**src/rtl/axis_arb_pkg.sv**
```systemverilog
// Shared definitions for the two-source packet round-robin AXI4-Stream arbiter:
// state encodings and one-hot grant constants.
package axis_arb_pkg;

  localparam logic [1:0] IDLE  = 2'd0;
  localparam logic [1:0] BUSY0 = 2'd1;
  localparam logic [1:0] BUSY1 = 2'd2;

  typedef enum logic [1:0] {
    ST_IDLE  = IDLE,
    ST_BUSY0 = BUSY0,
    ST_BUSY1 = BUSY1
  } arb_state_e;

  localparam logic [1:0] GRANT_NONE = 2'b00;
  localparam logic [1:0] GRANT_S0   = 2'b01;
  localparam logic [1:0] GRANT_S1   = 2'b10;

endpackage

```
**src/rtl/axis_out_reg.sv**
```systemverilog
// One-deep registered AXI4-Stream output slice. It holds data/last stable under
// backpressure and frees itself when the held beat drains.
module axis_out_reg #(
  parameter int DATA_WIDTH = 32
) (
  input  logic                  clk,
  input  logic                  rst_n,
  input  logic                  load,
  input  logic [DATA_WIDTH-1:0] in_data,
  input  logic                  in_last,
  input  logic                  out_ready,
  output logic                  in_ready,
  output logic                  out_valid,
  output logic [DATA_WIDTH-1:0] out_data,
  output logic                  out_last
);

  logic                  valid_r;
  logic [DATA_WIDTH-1:0] data_r;
  logic                  last_r;

  // A new beat may enter when the slot is empty or is draining this cycle.
  assign in_ready  = !valid_r || out_ready;
  assign out_valid = valid_r;
  assign out_data  = data_r;
  assign out_last  = last_r;

  // Output slot: load on accept, clear on drain, otherwise hold.
  always_ff @(posedge clk or negedge rst_n) begin
    if (!rst_n) begin
      valid_r <= 1'b0;
      data_r  <= {DATA_WIDTH{1'b0}};
      last_r  <= 1'b0;
    end else if (load) begin
      valid_r <= 1'b1;
      data_r  <= in_data;
      last_r  <= in_last;
    end else if (valid_r && out_ready) begin
      valid_r <= 1'b0;
    end else begin
      valid_r <= valid_r;
    end
  end

endmodule

```
**src/rtl/axi4_stream_rr_arbiter.sv**
```systemverilog
// Two-input AXI4-Stream arbiter with packet-granular round-robin and a registered
// output stage; a grant is held until the owner's TLAST beat is accepted.
module axi4_stream_rr_arbiter
  import axis_arb_pkg::*;
#(
  parameter int DATA_WIDTH = 32
) (
  input  logic                  AXIS_ACLK,
  input  logic                  AXIS_ARESETN,
  input  logic [DATA_WIDTH-1:0] S0_AXIS_TDATA,
  input  logic                  S0_AXIS_TVALID,
  input  logic                  S0_AXIS_TLAST,
  output logic                  S0_AXIS_TREADY,
  input  logic [DATA_WIDTH-1:0] S1_AXIS_TDATA,
  input  logic                  S1_AXIS_TVALID,
  input  logic                  S1_AXIS_TLAST,
  output logic                  S1_AXIS_TREADY,
  output logic [DATA_WIDTH-1:0] M_AXIS_TDATA,
  output logic                  M_AXIS_TVALID,
  output logic                  M_AXIS_TLAST,
  input  logic                  M_AXIS_TREADY,
  output logic [1:0]            GRANT
);

  arb_state_e            state_r;
  logic                  pri_r;
  logic [1:0]            grant_r;

  logic                  out_ready_s;
  logic                  s0_ready_s;
  logic                  s1_ready_s;
  logic                  accept_s;
  logic [DATA_WIDTH-1:0] sel_data_s;
  logic                  sel_last_s;

  // Ready and beat mux follow the owner; TREADY depends only on the output slot.
  always_comb begin
    s0_ready_s = 1'b0;
    s1_ready_s = 1'b0;
    accept_s   = 1'b0;
    sel_data_s = {DATA_WIDTH{1'b0}};
    sel_last_s = 1'b0;
    case (state_r)
      ST_BUSY0: begin
        s0_ready_s = out_ready_s;
        accept_s   = S0_AXIS_TVALID && out_ready_s;
        sel_data_s = S0_AXIS_TDATA;
        sel_last_s = S0_AXIS_TLAST;
      end
      ST_BUSY1: begin
        s1_ready_s = out_ready_s;
        accept_s   = S1_AXIS_TVALID && out_ready_s;
        sel_data_s = S1_AXIS_TDATA;
        sel_last_s = S1_AXIS_TLAST;
      end
      default: begin
        s0_ready_s = 1'b0;
        s1_ready_s = 1'b0;
      end
    endcase
  end

  assign S0_AXIS_TREADY = s0_ready_s;
  assign S1_AXIS_TREADY = s1_ready_s;
  assign GRANT          = grant_r;

  // Arbiter FSM: one decision cycle in IDLE, lock until the owner's TLAST accept.
  always_ff @(posedge AXIS_ACLK or negedge AXIS_ARESETN) begin
    if (!AXIS_ARESETN) begin
      state_r <= ST_IDLE;
      pri_r   <= 1'b0;
      grant_r <= GRANT_NONE;
    end else begin
      case (state_r)
        ST_IDLE: begin
          if (S0_AXIS_TVALID && S1_AXIS_TVALID) begin
            state_r <= pri_r ? ST_BUSY1 : ST_BUSY0;
            grant_r <= pri_r ? GRANT_S1 : GRANT_S0;
          end else if (S0_AXIS_TVALID) begin
            state_r <= ST_BUSY0;
            grant_r <= GRANT_S0;
          end else if (S1_AXIS_TVALID) begin
            state_r <= ST_BUSY1;
            grant_r <= GRANT_S1;
          end else begin
            state_r <= ST_IDLE;
            grant_r <= GRANT_NONE;
          end
        end
        ST_BUSY0: begin
          if (accept_s && sel_last_s) begin
            state_r <= ST_IDLE;
            grant_r <= GRANT_NONE;
            pri_r   <= 1'b1;
          end else begin
            state_r <= ST_BUSY0;
            grant_r <= GRANT_S0;
          end
        end
        ST_BUSY1: begin
          if (accept_s && sel_last_s) begin
            state_r <= ST_IDLE;
            grant_r <= GRANT_NONE;
            pri_r   <= 1'b0;
          end else begin
            state_r <= ST_BUSY1;
            grant_r <= GRANT_S1;
          end
        end
        default: begin
          state_r <= ST_IDLE;
          grant_r <= GRANT_NONE;
        end
      endcase
    end
  end

  axis_out_reg #(
    .DATA_WIDTH(DATA_WIDTH)
  ) u_out_reg (
    .clk       (AXIS_ACLK),
    .rst_n     (AXIS_ARESETN),
    .load      (accept_s),
    .in_data   (sel_data_s),
    .in_last   (sel_last_s),
    .out_ready (M_AXIS_TREADY),
    .in_ready  (out_ready_s),
    .out_valid (M_AXIS_TVALID),
    .out_data  (M_AXIS_TDATA),
    .out_last  (M_AXIS_TLAST)
  );

endmodule

```
**config.mk**
```make
export PLATFORM = ihp-sg13g2
export DESIGN_NAME = axi4_stream_rr_arbiter
export DESIGN_NICKNAME = d
export VERILOG_FILES = /design/src/rtl/axis_arb_pkg.sv /design/src/rtl/axis_out_reg.sv /design/src/rtl/axi4_stream_rr_arbiter.sv
export SDC_FILE = /design/constraint.sdc
export NUM_CORES = 1
export LEC_CHECK = 0
export BUFFER_PORTS_ARGS = -buffer_cell sg13g2_buf_2
export CELL_PAD_IN_SITES_DETAIL_PLACEMENT = 0
export CELL_PAD_IN_SITES_GLOBAL_PLACEMENT = 1
export CORE_MARGIN = 24
export CORE_UTILIZATION = 38
export CTS_CLUSTER_SIZE = 4
export DETAILED_ROUTE_END_ITERATION = 8
export HOLD_SLACK_MARGIN = 0.15
export PLACE_DENSITY_LB_ADDON = 0.1
export RECOVER_POWER = 100
export SETUP_SLACK_MARGIN = 0.4
export SYNTH_ARGS = -nofsm -noshare
export SYNTH_HDL_FRONTEND = slang
export SYNTH_SLANG_ARGS = --single-unit
```
**constraint.sdc**
```tcl
create_clock -name AXIS_ACLK -period 2.09 [get_ports AXIS_ACLK]
set_input_delay 0.3135 -clock AXIS_ACLK [delete_from_list [all_inputs] [get_ports AXIS_ACLK]]
set_output_delay 0.3135 -clock AXIS_ACLK [all_outputs]
set_load 0.005 [all_outputs]
```
# Yosys cells after proc, flatten, opt, wreduce, memory -nomap -nowiden
# Cells that the tools add are included.
# word_totals
output_inout_bits,38
register_bits,37
word_cells,37
# classes
reduce_logical,11
eq_ne,4
mux,17
# ops
op,n
case mux 32 bit (2 select lines),1
2-to-1 mux 2 bit,5
2-to-1 mux 1 bit,7
case mux 1 bit (2 select lines),3
case mux 2 bit (3 select lines),1
logical AND 1 bit,5
!= test 2 bit (second input constant),2
nonzero test 2 bit,2
AND reduction 3 bit,1
== test 2 x 1 -> 1 bit (second input constant),1
== test 2 bit (second input constant),1
zero test 2 bit,1
zero test 1 bit,1
logical OR 1 bit,1

# Logic depth before layout (Yosys ltp)
# Gate-level depths: netlist of run 1.
# depth
word_depth,7
mapped_depth,7
ltp_nobuf,4

# Hierarchy
# Synthesis of run 1 repeated with hierarchy kept, for this count alone.
# unflattened
cells_unflattened,171
area_unflattened_um2,3491.5
# by_module_without_submodules
module,n_inst,seq_area_each_um2,cells_each,area_each_um2
axis_out_reg,1,1665.6,73,2471.2
axi4_stream_rr_arbiter,1,147.0,98,1020.3

# Worst setup path before layout of run 1
# Ideal clock, no wire load.
# synth_path
path_type,register to output
start,"register, netlist name GRANT[1]"
end,output port S1_AXIS_TREADY
setup_slack_ps,1108
stages_incl_launch_ff,5
arrival_ps,668
path_cell_list,dfrbpq_1 nor2b_1 buf_2 buf_4 and2_1
# synth_rtl
element,line,text
to (decl),axi4_stream_rr_arbiter.sv:17,"output logic S1_AXIS_TREADY,"

==> flow_metrics.env, run 1 <==
export IMPL_synthSimpleGateAreaFrac=0.134
export IMPL_vias=1711
export IMPL_category_of_the_worst_setup_path_launch_point="register"
export IMPL_clk_pin_slew_ps=40
export IMPL_max_cap_violations=0
export IMPL_cts_made_buffers=9
export IMPL_post_synth_inst_count=177
export IMPL_yosysSeqAreaShare=0.543
export IMPL_worst_r2r_startpoint="GRANT[1]"
export IMPL_clk_path_buf_depth=2
export IMPL_syn_mean_instance_area_um2=18.9
export IMPL_critPathMaxStageDelay_ps=240
export IMPL_globalRoute_busiestLayer="Metal2"
export IMPL_maxSlewHeadroom=0.906
export IMPL_setup_violations_final=0
export IMPL_fmax_mhz=717
export IMPL_synth_xor_area_frac=0
export IMPL_grt_util_metal4=0
export IMPL_crit_family="buffers and inverters"
export IMPL_fin_hold_ws_ps=299
export IMPL_drive_gt1_frac=0.302
export IMPL_totalNegativeSetupSlack_ps=0
export IMPL_power_sequential_fraction=0.541
export IMPL_first_global_vias=1892
export IMPL_total_power_mw=2.92
export IMPL_post_route_drc_count=0
export IMPL_io_buffer_count=108
export IMPL_synth_compound_area_frac=0.227
export IMPL_whs_path_depth=3
export IMPL_finalWorstPathRequiredPeriod_ps=1400
export IMPL_worstRegToRegCells=7
export IMPL_worst_pin_slew_ps=237
export IMPL_critical_path_peak_fanout=8
export IMPL_syn_nets=248
export IMPL_cts_repair_resized=0
export IMPL_worstPathCellList="buf_1, nand3b_1, a22oi_1, buf_1, buf_1, nor2_1, a21oi_2"
export IMPL_cts_sink_count=37
export IMPL_grt_pass1_wl_um=12900
export IMPL_groute_layer_metal3_usage=0.104
export IMPL_fp_coreArea_um2=8490
export IMPL_yosys_cell_types_count=19
export IMPL_timing_final_crit_share=0.668
export IMPL_worst_path_buf_inv=3
export IMPL_synth_warning_count=1
export IMPL_hold_path_startpoint="S1_AXIS_TDATA[17]"
export IMPL_final_antenna_net_count=0
export IMPL_finalHoldViolCount=0
export IMPL_cts_tree="done"
export IMPL_cts_setup_buffers=0
export IMPL_drt_wl_total_um=8670
export IMPL_globalplace_congestion=0.576
export IMPL_min_delay_worst_endpoint="u_out_reg.out_data[17]"
export IMPL_timing_worst_setup_path_type="reg -> reg"
export IMPL_synth_comb_area_leader="compound AO/OA/AOI/OAI gates"
export IMPL_nNetsFinal=378
export IMPL_gr_total_overflow=0
export IMPL_gr_usage_all_layers=0.0600
export IMPL_detail_route_iter0_violations=61
export IMPL_die_height_um=142
export IMPL_die_w_um=142
export IMPL_net_switching_power_mw=0.858
export IMPL_fillerInstances=540
export IMPL_p_sw_frac=0.294
export IMPL_status="complete, no violations"
export IMPL_globalRoutemetal2Util=0.140
export IMPL_internal_power_mw=2.06
export IMPL_area_overhead_of_the_layout_relative_to_synthesis_pct=27.8
export IMPL_pin_count_of_the_biggest_net_entering_global_routing=9
export IMPL_cp_required_ps=2190
export IMPL_worst_path_max_delay_cell="buf_1"
export IMPL_drt_pass1_iter_count=4
export IMPL_std_cell_rows=24
export IMPL_post_synth_instance_area_um2=3340
export IMPL_post_synth_mux_area_share=0
export IMPL_postSynthRegisterBits=37
export IMPL_power_leakage_nw=279
export IMPL_rrSetupSlack_ps=690
export IMPL_max_fanout_violation_count=0
export IMPL_clkPwrFrac=0.111
export IMPL_clk_latency_ps=220
export IMPL_vias_per_cell=5.56
export IMPL_well_tap_count=0
export IMPL_die_area_um2=20100
export IMPL_critical_path_most_common_cell="buf_1"
export IMPL_clk_root_buffer_cell="buf_4"
export IMPL_avgRoutedWirePerCell_um=28.2
export IMPL_postCtsHoldBufs=0
export IMPL_p_per_area_nw_per_um2=684
export IMPL_grt_antenna_before_repair=0
export IMPL_vdd_drop_max_uv=5590
export IMPL_start_util=0.393
export IMPL_holdCritPathClass="in -> reg"
export IMPL_rr_endpoint="u_out_reg.out_data[27]"
export IMPL_finalCoreUtilization=0.502
export IMPL_unrepaired_setup_endpoints_after_global_routing="no"
export IMPL_pin_count=109
export IMPL_critPathCaptureType="register"
export IMPL_clk_skew_ps=3.35
export IMPL_dpl_hpwl_um=7450
export IMPL_timing_final_max_slew_violations=0
export IMPL_worst_endpoint_arrival_ps=1490
export IMPL_antenna_cells=0
export IMPL_h_tree_levels=3
export IMPL_power_share_combinational=0.348
-- layout make-up --
cell class                 count  area, um^2  area share
clock inverter                 3        16.3     0.00383
timing repair buffer         135        1100       0.259
multi-input combinational    122        1190       0.279
sequential                    37        1810       0.425
clock buffer                   9         131      0.0306
inverter                       2        10.9     0.00255
-- registers in the layout, summed over array words and instances (netlist names) --
| name | flops |
|---|---|
| u_out_reg.out_last | 1 |
| u_out_reg.out_valid | 1 |
| u_out_reg.out_data | 32 |
| pri_r | 1 |
| GRANT | 2 |
-- cells in the mapped netlist (all sizes together) --
cell type | instances | share of area
a22oi | 34 | 0.11
buf | 16 | 0.092
nand2 | 4 | 0.0087
dfrbpq | 37 | 0.54
nand4 | 1 | 0.0033
nand2b | 1 | 0.0027
nand3b | 4 | 0.015
nand3 | 3 | 0.0082
a21oi | 37 | 0.12
nor2 | 33 | 0.083
or2 | 1 | 0.0027
inv | 2 | 0.0033
nor2b | 2 | 0.0054
and2 | 2 | 0.0054
-- cell families after synthesis --
| group | Yosys count |
|---|---|
| flops | 37 |
| compound gates | 71 |
| simple gates | 51 |
| buf+inv | 18 |
-- tightest hold or removal path, delay by kind of cell --
| kind | cells | cell delay, ps |
|---|---|---|
| AO/OA/AOI/OAI | 2 | 120 |
| buffers and inverters | 1 | 60 |
-- power groups by stage --
| stage | clock network, mW | logic (mW) | registers [mW] |
|---|---|---|---|
| after floorplan | 0 | 0.751 | 1.61 |
| after global routing | 0.372 | 1.18 | 1.61 |
| after detailed placement | 0 | 1.13 | 1.60 |
| after CTS | 0.337 | 1.13 | 1.59 |
| final | 0.324 | 1.02 | 1.58 |
| after global placement | 0 | 1.11 | 1.60 |
-- placed cells by master, fill, tap and decap left out, drive strengths merged --
| cell | synthesis | final |
|---|---|---|
| buf | 16 | 144 |
| dfrbpq | 37 | 37 |
| a21oi | 37 | 37 |
| a22oi | 34 | 34 |
| nor2 | 33 | 33 |
| inv | 2 | 5 |
| nand2 | 4 | 4 |
| nand3b | 4 | 4 |
| nand3 | 3 | 3 |
| nor2b | 2 | 2 |
| and2 | 2 | 2 |
| nand2b | 1 | 1 |
| or2 | 1 | 1 |
| nand4 | 1 | 1 |
-- layer usage --
metal | vias to the layer above | part of all wire | wire length (um)
Metal5 | - | 0 | 0
Metal4 | 0 | 0.0021 | 18
Metal3 | 8 | 0.50 | 4370
Metal2 | 771 | 0.49 | 4280
Metal1 | 932 | - | -
-- how the worst max path moves through the flow --
stage	depth (start not counted)	startpoint	endpoint	slack, ps
2_1_floorplan	4	GRANT[1]	S1_AXIS_TREADY	1110
6_report	7	GRANT[1]	u_out_reg.out_data[27]	690
3_3_place_gp	7	S1_AXIS_TVALID	u_out_reg.out_data[26]	730
3_5_place_dp	7	S1_AXIS_TVALID	u_out_reg.out_data[20]	720
4_1_cts	4	GRANT[1]	S1_AXIS_TREADY	720
5_1_grt	7	GRANT[1]	u_out_reg.out_data[23]	520
-- per-stage QoR --
| stage | setup WS [ps] | area, um^2 | cells |
|---|---|---|---|
| after floorplan | 1110 | 3340 | 177 |
| after global placement | 727 | 4210 | 296 |
| after detailed placement | 723 | 4210 | 296 |
| after CTS | 723 | 4360 | 308 |
| after global routing | 520 | 4270 | 308 |
| final | 695 | 4270 | 308 |
Note: power is estimated with default switching activity, not from simulation.
==> run 2, diff against run 1 <==
--- a/config.mk
+++ b/config.mk
@@ -9,7 +9,7 @@
 export CELL_PAD_IN_SITES_DETAIL_PLACEMENT = 0
 export CELL_PAD_IN_SITES_GLOBAL_PLACEMENT = 1
 export CORE_MARGIN = 24
-export CORE_UTILIZATION = 38
+export CORE_UTILIZATION = 35
 export CTS_CLUSTER_SIZE = 4
 export DETAILED_ROUTE_END_ITERATION = 8
 export HOLD_SLACK_MARGIN = 0.15
==> constraint.sdc (replaced) <==
create_clock -name AXIS_ACLK -period 1.4 [get_ports AXIS_ACLK]
set_input_delay 0.21 -clock AXIS_ACLK [delete_from_list [all_inputs] [get_ports AXIS_ACLK]]
set_output_delay 0.21 -clock AXIS_ACLK [all_outputs]
set_load 0.005 [all_outputs]
==> run 2 against run 1 <==
Via count is 4.6% higher; global-route usage is 0.38 points lower; flip-flop and latch count stayed put; count of clock-buffer cells in the layout stayed put; sequential share of layout area is 4.3 points lower.
==> flow_metrics.env, run 2 (synthesis results as in run 1) <==
export IMPL_status="complete, no violations"
export IMPL_category_of_the_worst_setup_path_launch_point="register"
export IMPL_drt_pass1_iter_count=4
export IMPL_dpl_hpwl_um=7320
export IMPL_final_antenna_net_count=0
export IMPL_clk_skew_ps=5.54
export IMPL_avgRoutedWirePerCell_um=27.5
export IMPL_unrepaired_setup_endpoints_after_global_routing="yes"
export IMPL_gr_total_overflow=0
export IMPL_power_leakage_nw=307
export IMPL_postCtsHoldBufs=0
export IMPL_holdCritPathClass="in -> reg"
export IMPL_max_cap_violations=0
export IMPL_drt_wl_total_um=8980
export IMPL_clk_root_buffer_cell="buf_4"
export IMPL_largest_register_ffs=32
export IMPL_detail_route_iter0_violations=51
export IMPL_worstRegToRegCells=7
export IMPL_antenna_cells=0
export IMPL_totalNegativeSetupSlack_ps=0
export IMPL_cts_made_buffers=9
export IMPL_hold_path_startpoint="S1_AXIS_TDATA[4]"
export IMPL_maxSlewHeadroom=0.911
export IMPL_grt_antenna_before_repair=0
export IMPL_well_tap_count=0
export IMPL_rr_endpoint="u_out_reg.out_data[10]"
export IMPL_area_overhead_of_the_layout_relative_to_synthesis_pct=42.1
export IMPL_worst_r2r_startpoint="GRANT[0]"
export IMPL_worst_path_max_delay_cell="dfrbpq_1"
export IMPL_io_buffer_count=108
export IMPL_start_util=0.363
export IMPL_setup_violations_final=0
export IMPL_finalHoldViolCount=0
export IMPL_fmax_mhz=878
export IMPL_critPathCaptureType="register"
export IMPL_layout_cells_most_common="buf_2"
export IMPL_post_route_drc_count=0
export IMPL_gr_usage_all_layers=0.0561
export IMPL_worst_path_buf_inv=3
export IMPL_fp_coreArea_um2=9210
export IMPL_cts_tree="done"
export IMPL_cp_required_ps=1500
export IMPL_vias=1790
export IMPL_whs_path_depth=3
export IMPL_min_delay_worst_endpoint="u_out_reg.out_data[4]"
export IMPL_worst_endpoint_arrival_ps=1240
export IMPL_critPathMaxStageDelay_ps=210
export IMPL_total_power_mw=4.93
export IMPL_p_per_area_nw_per_um2=1040
export IMPL_mostFrequentLayoutCells="76 x buf_2, 66 x buf_1, 36 x dfrbpq_1"
export IMPL_timing_worst_setup_path_type="reg -> reg"
export IMPL_worst_pin_slew_ps=224
export IMPL_finalCoreUtilization=0.515
export IMPL_clk_latency_ps=230
export IMPL_pin_count=109
export IMPL_cts_sink_count=37
export IMPL_vdd_drop_max_uv=10500
export IMPL_clk_path_buf_depth=2
export IMPL_h_tree_levels=3
export IMPL_worstPathCellList="nand3b_1, a22oi_1, buf_1, buf_16, buf_1, nor2_2, a21oi_2"
export IMPL_clk_pin_slew_ps=40
export IMPL_nNetsFinal=396
export IMPL_die_height_um=146
export IMPL_max_fanout_violation_count=0
export IMPL_finalWorstPathRequiredPeriod_ps=1140
export IMPL_std_cell_rows=25
export IMPL_first_global_vias=1931
export IMPL_rrSetupSlack_ps=260
export IMPL_fin_hold_ws_ps=186
export IMPL_critical_path_peak_fanout=5
export IMPL_timing_final_max_slew_violations=0
export IMPL_timing_final_crit_share=0.814
export IMPL_critical_path_most_common_cell="buf_1"
export IMPL_pin_count_of_the_biggest_net_entering_global_routing=9
export IMPL_die_area_um2=21200
export IMPL_globalplace_congestion=0.576
export IMPL_grt_pass1_wl_um=12900
export IMPL_vias_per_cell=5.49
export IMPL_drive_gt1_frac=0.405
export IMPL_die_w_um=146
export IMPL_fillerInstances=563
export IMPL_crit_family="buffers and inverters"
[run 2: area by class of cell]
| class | count | area [um^2] | share of cell area |
|---|---|---|---|
| clock buffer | 9 | 131 | 0.0275 |
| clock inverter | 3 | 16.3 | 0.00344 |
| inverter | 2 | 10.9 | 0.00229 |
| multi-input combinational | 122 | 1270 | 0.268 |
| sequential | 37 | 1810 | 0.382 |
| timing repair buffer | 153 | 1500 | 0.316 |
[run 2: report_power, final]
part	total (mW)	switching [mW]	internal, mW
registers	2.38	0.189	2.19
logic	2.05	0.992	1.06
clock network	0.493	0.251	0.242
total	4.93	1.43	3.49
[run 2: through the flow]
step | cell area [um^2] | setup WS (ps) | cells
floorplan | 3340 | 468 | 177
global placement | 4260 | 262 | 302
global route | 4740 | 156 | 326
detailed placement | 4260 | 228 | 302
finish | 4740 | 261 | 326
CTS | 4530 | 365 | 320
[run 2: repair_timing]
| action | 4_1_cts | 5_1_grt |
|---|---|---|
| gates resized for setup | 21 | 57 |
| setup endpoints to repair | 32 | 33 |
| pin swaps | 1 | 1 |
| setup buffers | 6 | 6 |
[run 2: worst reg2reg max path, delay by kind of cell (launching register included)]
| kind | cells | stage delay [ps] |
|---|---|---|
| AOI/OAI and AO/OA | 2 | 210 |
| buffers and inverters | 3 | 400 |
| DFF | 1 | 210 |
| and+or+nand+nor | 2 | 200 |
[run 2: layer usage]
| metal | vias up | GRT usage | wire length (um) |
|---|---|---|---|
| Metal1 | 960 | - | - |
| Metal2 | 818 | 0.126 | 4440 |
| Metal3 | 12 | 0.101 | 4510 |
| Metal4 | 0 | 0 | 32 |
| Metal5 | - | 0 | 0 |
[run 2: worst max-delay path by stage]
stage / from / end / slack, ps / cells past startpoint
final: GRANT[0] / u_out_reg.out_data[10] / 260 / 7
after CTS: GRANT[0] / S0_AXIS_TREADY / 360 / 4
after detailed placement: S1_AXIS_TVALID / u_out_reg.out_data[22] / 230 / 7
after global placement: S1_AXIS_TVALID / u_out_reg.out_data[23] / 260 / 7
after floorplan: GRANT[1] / u_out_reg.out_data[21] / 470 / 7
after global routing: GRANT[0] / u_out_reg.out_data[10] / 160 / 7
==> run 3, diff against run 2 <==
==> constraint.sdc (replaced) <==
create_clock -name AXIS_ACLK -period 1.1 [get_ports AXIS_ACLK]
set_input_delay 0.165 -clock AXIS_ACLK [delete_from_list [all_inputs] [get_ports AXIS_ACLK]]
set_output_delay 0.165 -clock AXIS_ACLK [all_outputs]
set_load 0.005 [all_outputs]
==> run 3 against run 2 <==
Flip-flop and latch count did not move; combinational power rose by 70%; final cell count rose by 24%; die area did not move; critical endpoint is now u_out_reg.out_data[29]; largest power group is now combinational cells; largest cell class is now non-clock buffers; worst hold slack got worse by 35 ps; first-iteration DRC count rose to 2.7 times the previous value; maximum frequency rose by 9.3%; non-clock buffer count rose by 73; routed wire length rose by 20%; highest routed layer unchanged.
==> flow_metrics.env, run 3 (synthesis results as in run 1) <==
export IMPL_die_area_um2=21200
export IMPL_timing_worst_setup_path_type="reg -> reg"
export IMPL_p_sw_frac=0.284
export IMPL_worst_path_buf_inv=3
export IMPL_std_cell_rows=25
export IMPL_area_overhead_of_the_layout_relative_to_synthesis_pct=76.5
export IMPL_io_buffer_count=108
export IMPL_drt_pass1_iter_count=4
export IMPL_worst_path_max_delay_cell="dfrbpq_2"
export IMPL_die_w_um=146
export IMPL_layout_cells_most_common="buf_2"
export IMPL_cp_required_ps=1220
export IMPL_detail_route_iter0_violations=140
export IMPL_post_route_drc_count=0
export IMPL_finish_cell_count_without_fillers=403
export IMPL_grt_pass1_wl_um=14800
export IMPL_whs_path_depth=3
export IMPL_critPathCaptureType="register"
export IMPL_final_antenna_net_count=0
export IMPL_finalHoldViolCount=0
export IMPL_unrepaired_setup_endpoints_after_global_routing="yes"
export IMPL_vias_per_cell=5.18
export IMPL_pin_count_of_the_biggest_net_entering_global_routing=9
export IMPL_worstPathCellList="nand3b_1, a22oi_1, buf_8, buf_8, buf_2, nor2_2, a21oi_2"
export IMPL_cts_sink_count=37
export IMPL_power_sequential_fraction=0.425
export IMPL_worst_r2r_startpoint="GRANT[1]"
export IMPL_clk_root_buffer_cell="buf_4"
export IMPL_worst_endpoint_arrival_ps=1160
export IMPL_timing_final_crit_share=0.948
export IMPL_crit_family="buffers and inverters"
export IMPL_power_share_combinational=0.481
export IMPL_timing_final_max_slew_violations=0
export IMPL_clk_latency_ps=230
export IMPL_clkPwrFrac=0.094
export IMPL_fp_coreArea_um2=9210
export IMPL_rr_endpoint="u_out_reg.out_data[29]"
export IMPL_fin_hold_ws_ps=151
export IMPL_status="complete, no violations"
export IMPL_drt_wl_total_um=10800
export IMPL_clk_pin_slew_ps=40
export IMPL_start_util=0.363
export IMPL_max_fanout_violation_count=0
export IMPL_avgRoutedWirePerCell_um=26.7
export IMPL_critPathMaxStageDelay_ps=210
export IMPL_category_of_the_worst_setup_path_launch_point="register"
export IMPL_nNetsFinal=469
export IMPL_p_per_area_nw_per_um2=1230
export IMPL_power_leakage_nw=263
export IMPL_grt_antenna_before_repair=0
export IMPL_worst_pin_slew_ps=237
export IMPL_worstRegToRegCells=7
export IMPL_gr_total_overflow=0
export IMPL_dpl_hpwl_um=7410
export IMPL_clk_path_buf_depth=2
export IMPL_vdd_drop_max_uv=12200
export IMPL_internal_power_mw=5.19
export IMPL_net_switching_power_mw=2.06
export IMPL_maxSlewHeadroom=0.905
export IMPL_max_cap_violations=0
export IMPL_antenna_cells=0
export IMPL_critical_path_peak_fanout=7
export IMPL_cts_made_buffers=9
export IMPL_total_power_mw=7.25
export IMPL_critical_path_most_common_cell="buf_8"
export IMPL_pin_count=109
export IMPL_totalNegativeSetupSlack_ps=0
export IMPL_rrSetupSlack_ps=60
export IMPL_globalplace_congestion=0.571
export IMPL_cts_tree="done"
export IMPL_worstSetupPathDepth=7
export IMPL_well_tap_count=0
export IMPL_placement_cell_area_um2=4380
export IMPL_hold_path_startpoint="S1_AXIS_TDATA[22]"
export IMPL_largest_register_ffs=32
export IMPL_drive_gt1_frac=0.444
export IMPL_setup_violations_final=0
export IMPL_holdCritPathClass="in -> reg"
export IMPL_h_tree_levels=3
export IMPL_vias=2087
export IMPL_finalWorstPathRequiredPeriod_ps=1040
export IMPL_die_height_um=146
export IMPL_gr_usage_all_layers=0.0647
export IMPL_clk_skew_ps=7.64
export IMPL_place_detailed_instances=301
export IMPL_min_delay_worst_endpoint="u_out_reg.out_data[22]"
export IMPL_layout_cell_area_non_filler_um2=5890
export IMPL_first_global_vias=2122
export IMPL_mostFrequentLayoutCells="90 x buf_2, 77 x buf_1, 36 x dlygate4sd3_1"
export IMPL_fmax_mhz=959
==> run 3: changes by cell type in the layout (fill, tap and decap cells not counted), sizes merged <==
cell	before	now
buf	162	203
dlygate4sd3	0	36
==> run 3: area by class of cell <==
cell class / count / area [um^2]
Sequential cell: 37 / 1840
Fill cell: 476 / 3320
Clock buffer: 13 / 160
Inverter: 2 / 10.9
Multi-Input combinational cell: 122 / 1280
Timing Repair Buffer: 226 / 2590
Clock inverter: 3 / 16.3
==> run 3: metal layers <==
metal / vias to the layer above / track usage / wire length (um)
Metal5: - / 0 / 0
Metal4: 0 / 0.00321 / 219
Metal3: 35 / 0.107 / 4680
Metal2: 933 / 0.154 / 5850
Metal1: 1119 / - / -
==> run 3: worst max path at each step <==
stage                     slack, ps                endpoint           start
after CTS                        90   u_out_reg.out_data[9]        GRANT[1]
after global routing              4          S0_AXIS_TREADY        GRANT[1]
after floorplan                 210  u_out_reg.out_data[21]        GRANT[0]
final                            60  u_out_reg.out_data[29]        GRANT[1]
after detailed placement         30   u_out_reg.out_data[2]  S1_AXIS_TVALID
after global placement           60  u_out_reg.out_data[11]  S1_AXIS_TVALID
==> run 3: worst reg2reg max path, stage delays in order, from the launching register on <==
cell	delay, ps
dfrbpq_2	210
nand3b_1	140
a22oi_1	180
buf_8	130
buf_8	80
buf_2	100
nor2_2	40
a21oi_2	50
==> run 3: per-stage QoR <==
| stage | util | setup WS [ps] |
|---|---|---|
| 6_report | 0.640 | 57.5 |
| 2_1_floorplan | - | 208 |
| 5_1_grt | 0.640 | 3.56 |
| 3_5_place_dp | 0.476 | 28.4 |
| 4_1_cts | 0.601 | 91.2 |
| 3_3_place_gp | 0.476 | 63.0 |
==> run 3: power groups by stage <==
stage | logic [mW] | registers [mW] | clock network [mW]
after floorplan | 1.44 | 3.06 | 0
after global placement | 2.36 | 3.06 | 0
after detailed placement | 2.38 | 3.06 | 0
after CTS | 3.12 | 3.07 | 0.704
after global routing | 3.81 | 3.13 | 0.766
final | 3.49 | 3.08 | 0.685
==> run 3: what timing repair did <==
item,CTS,global route
hold endpoints to repair,23,5
setup buffers,19,31
resized for setup,51,57
setup endpoints to repair,47,75
pin swaps,3,4
hold buffers,31,5
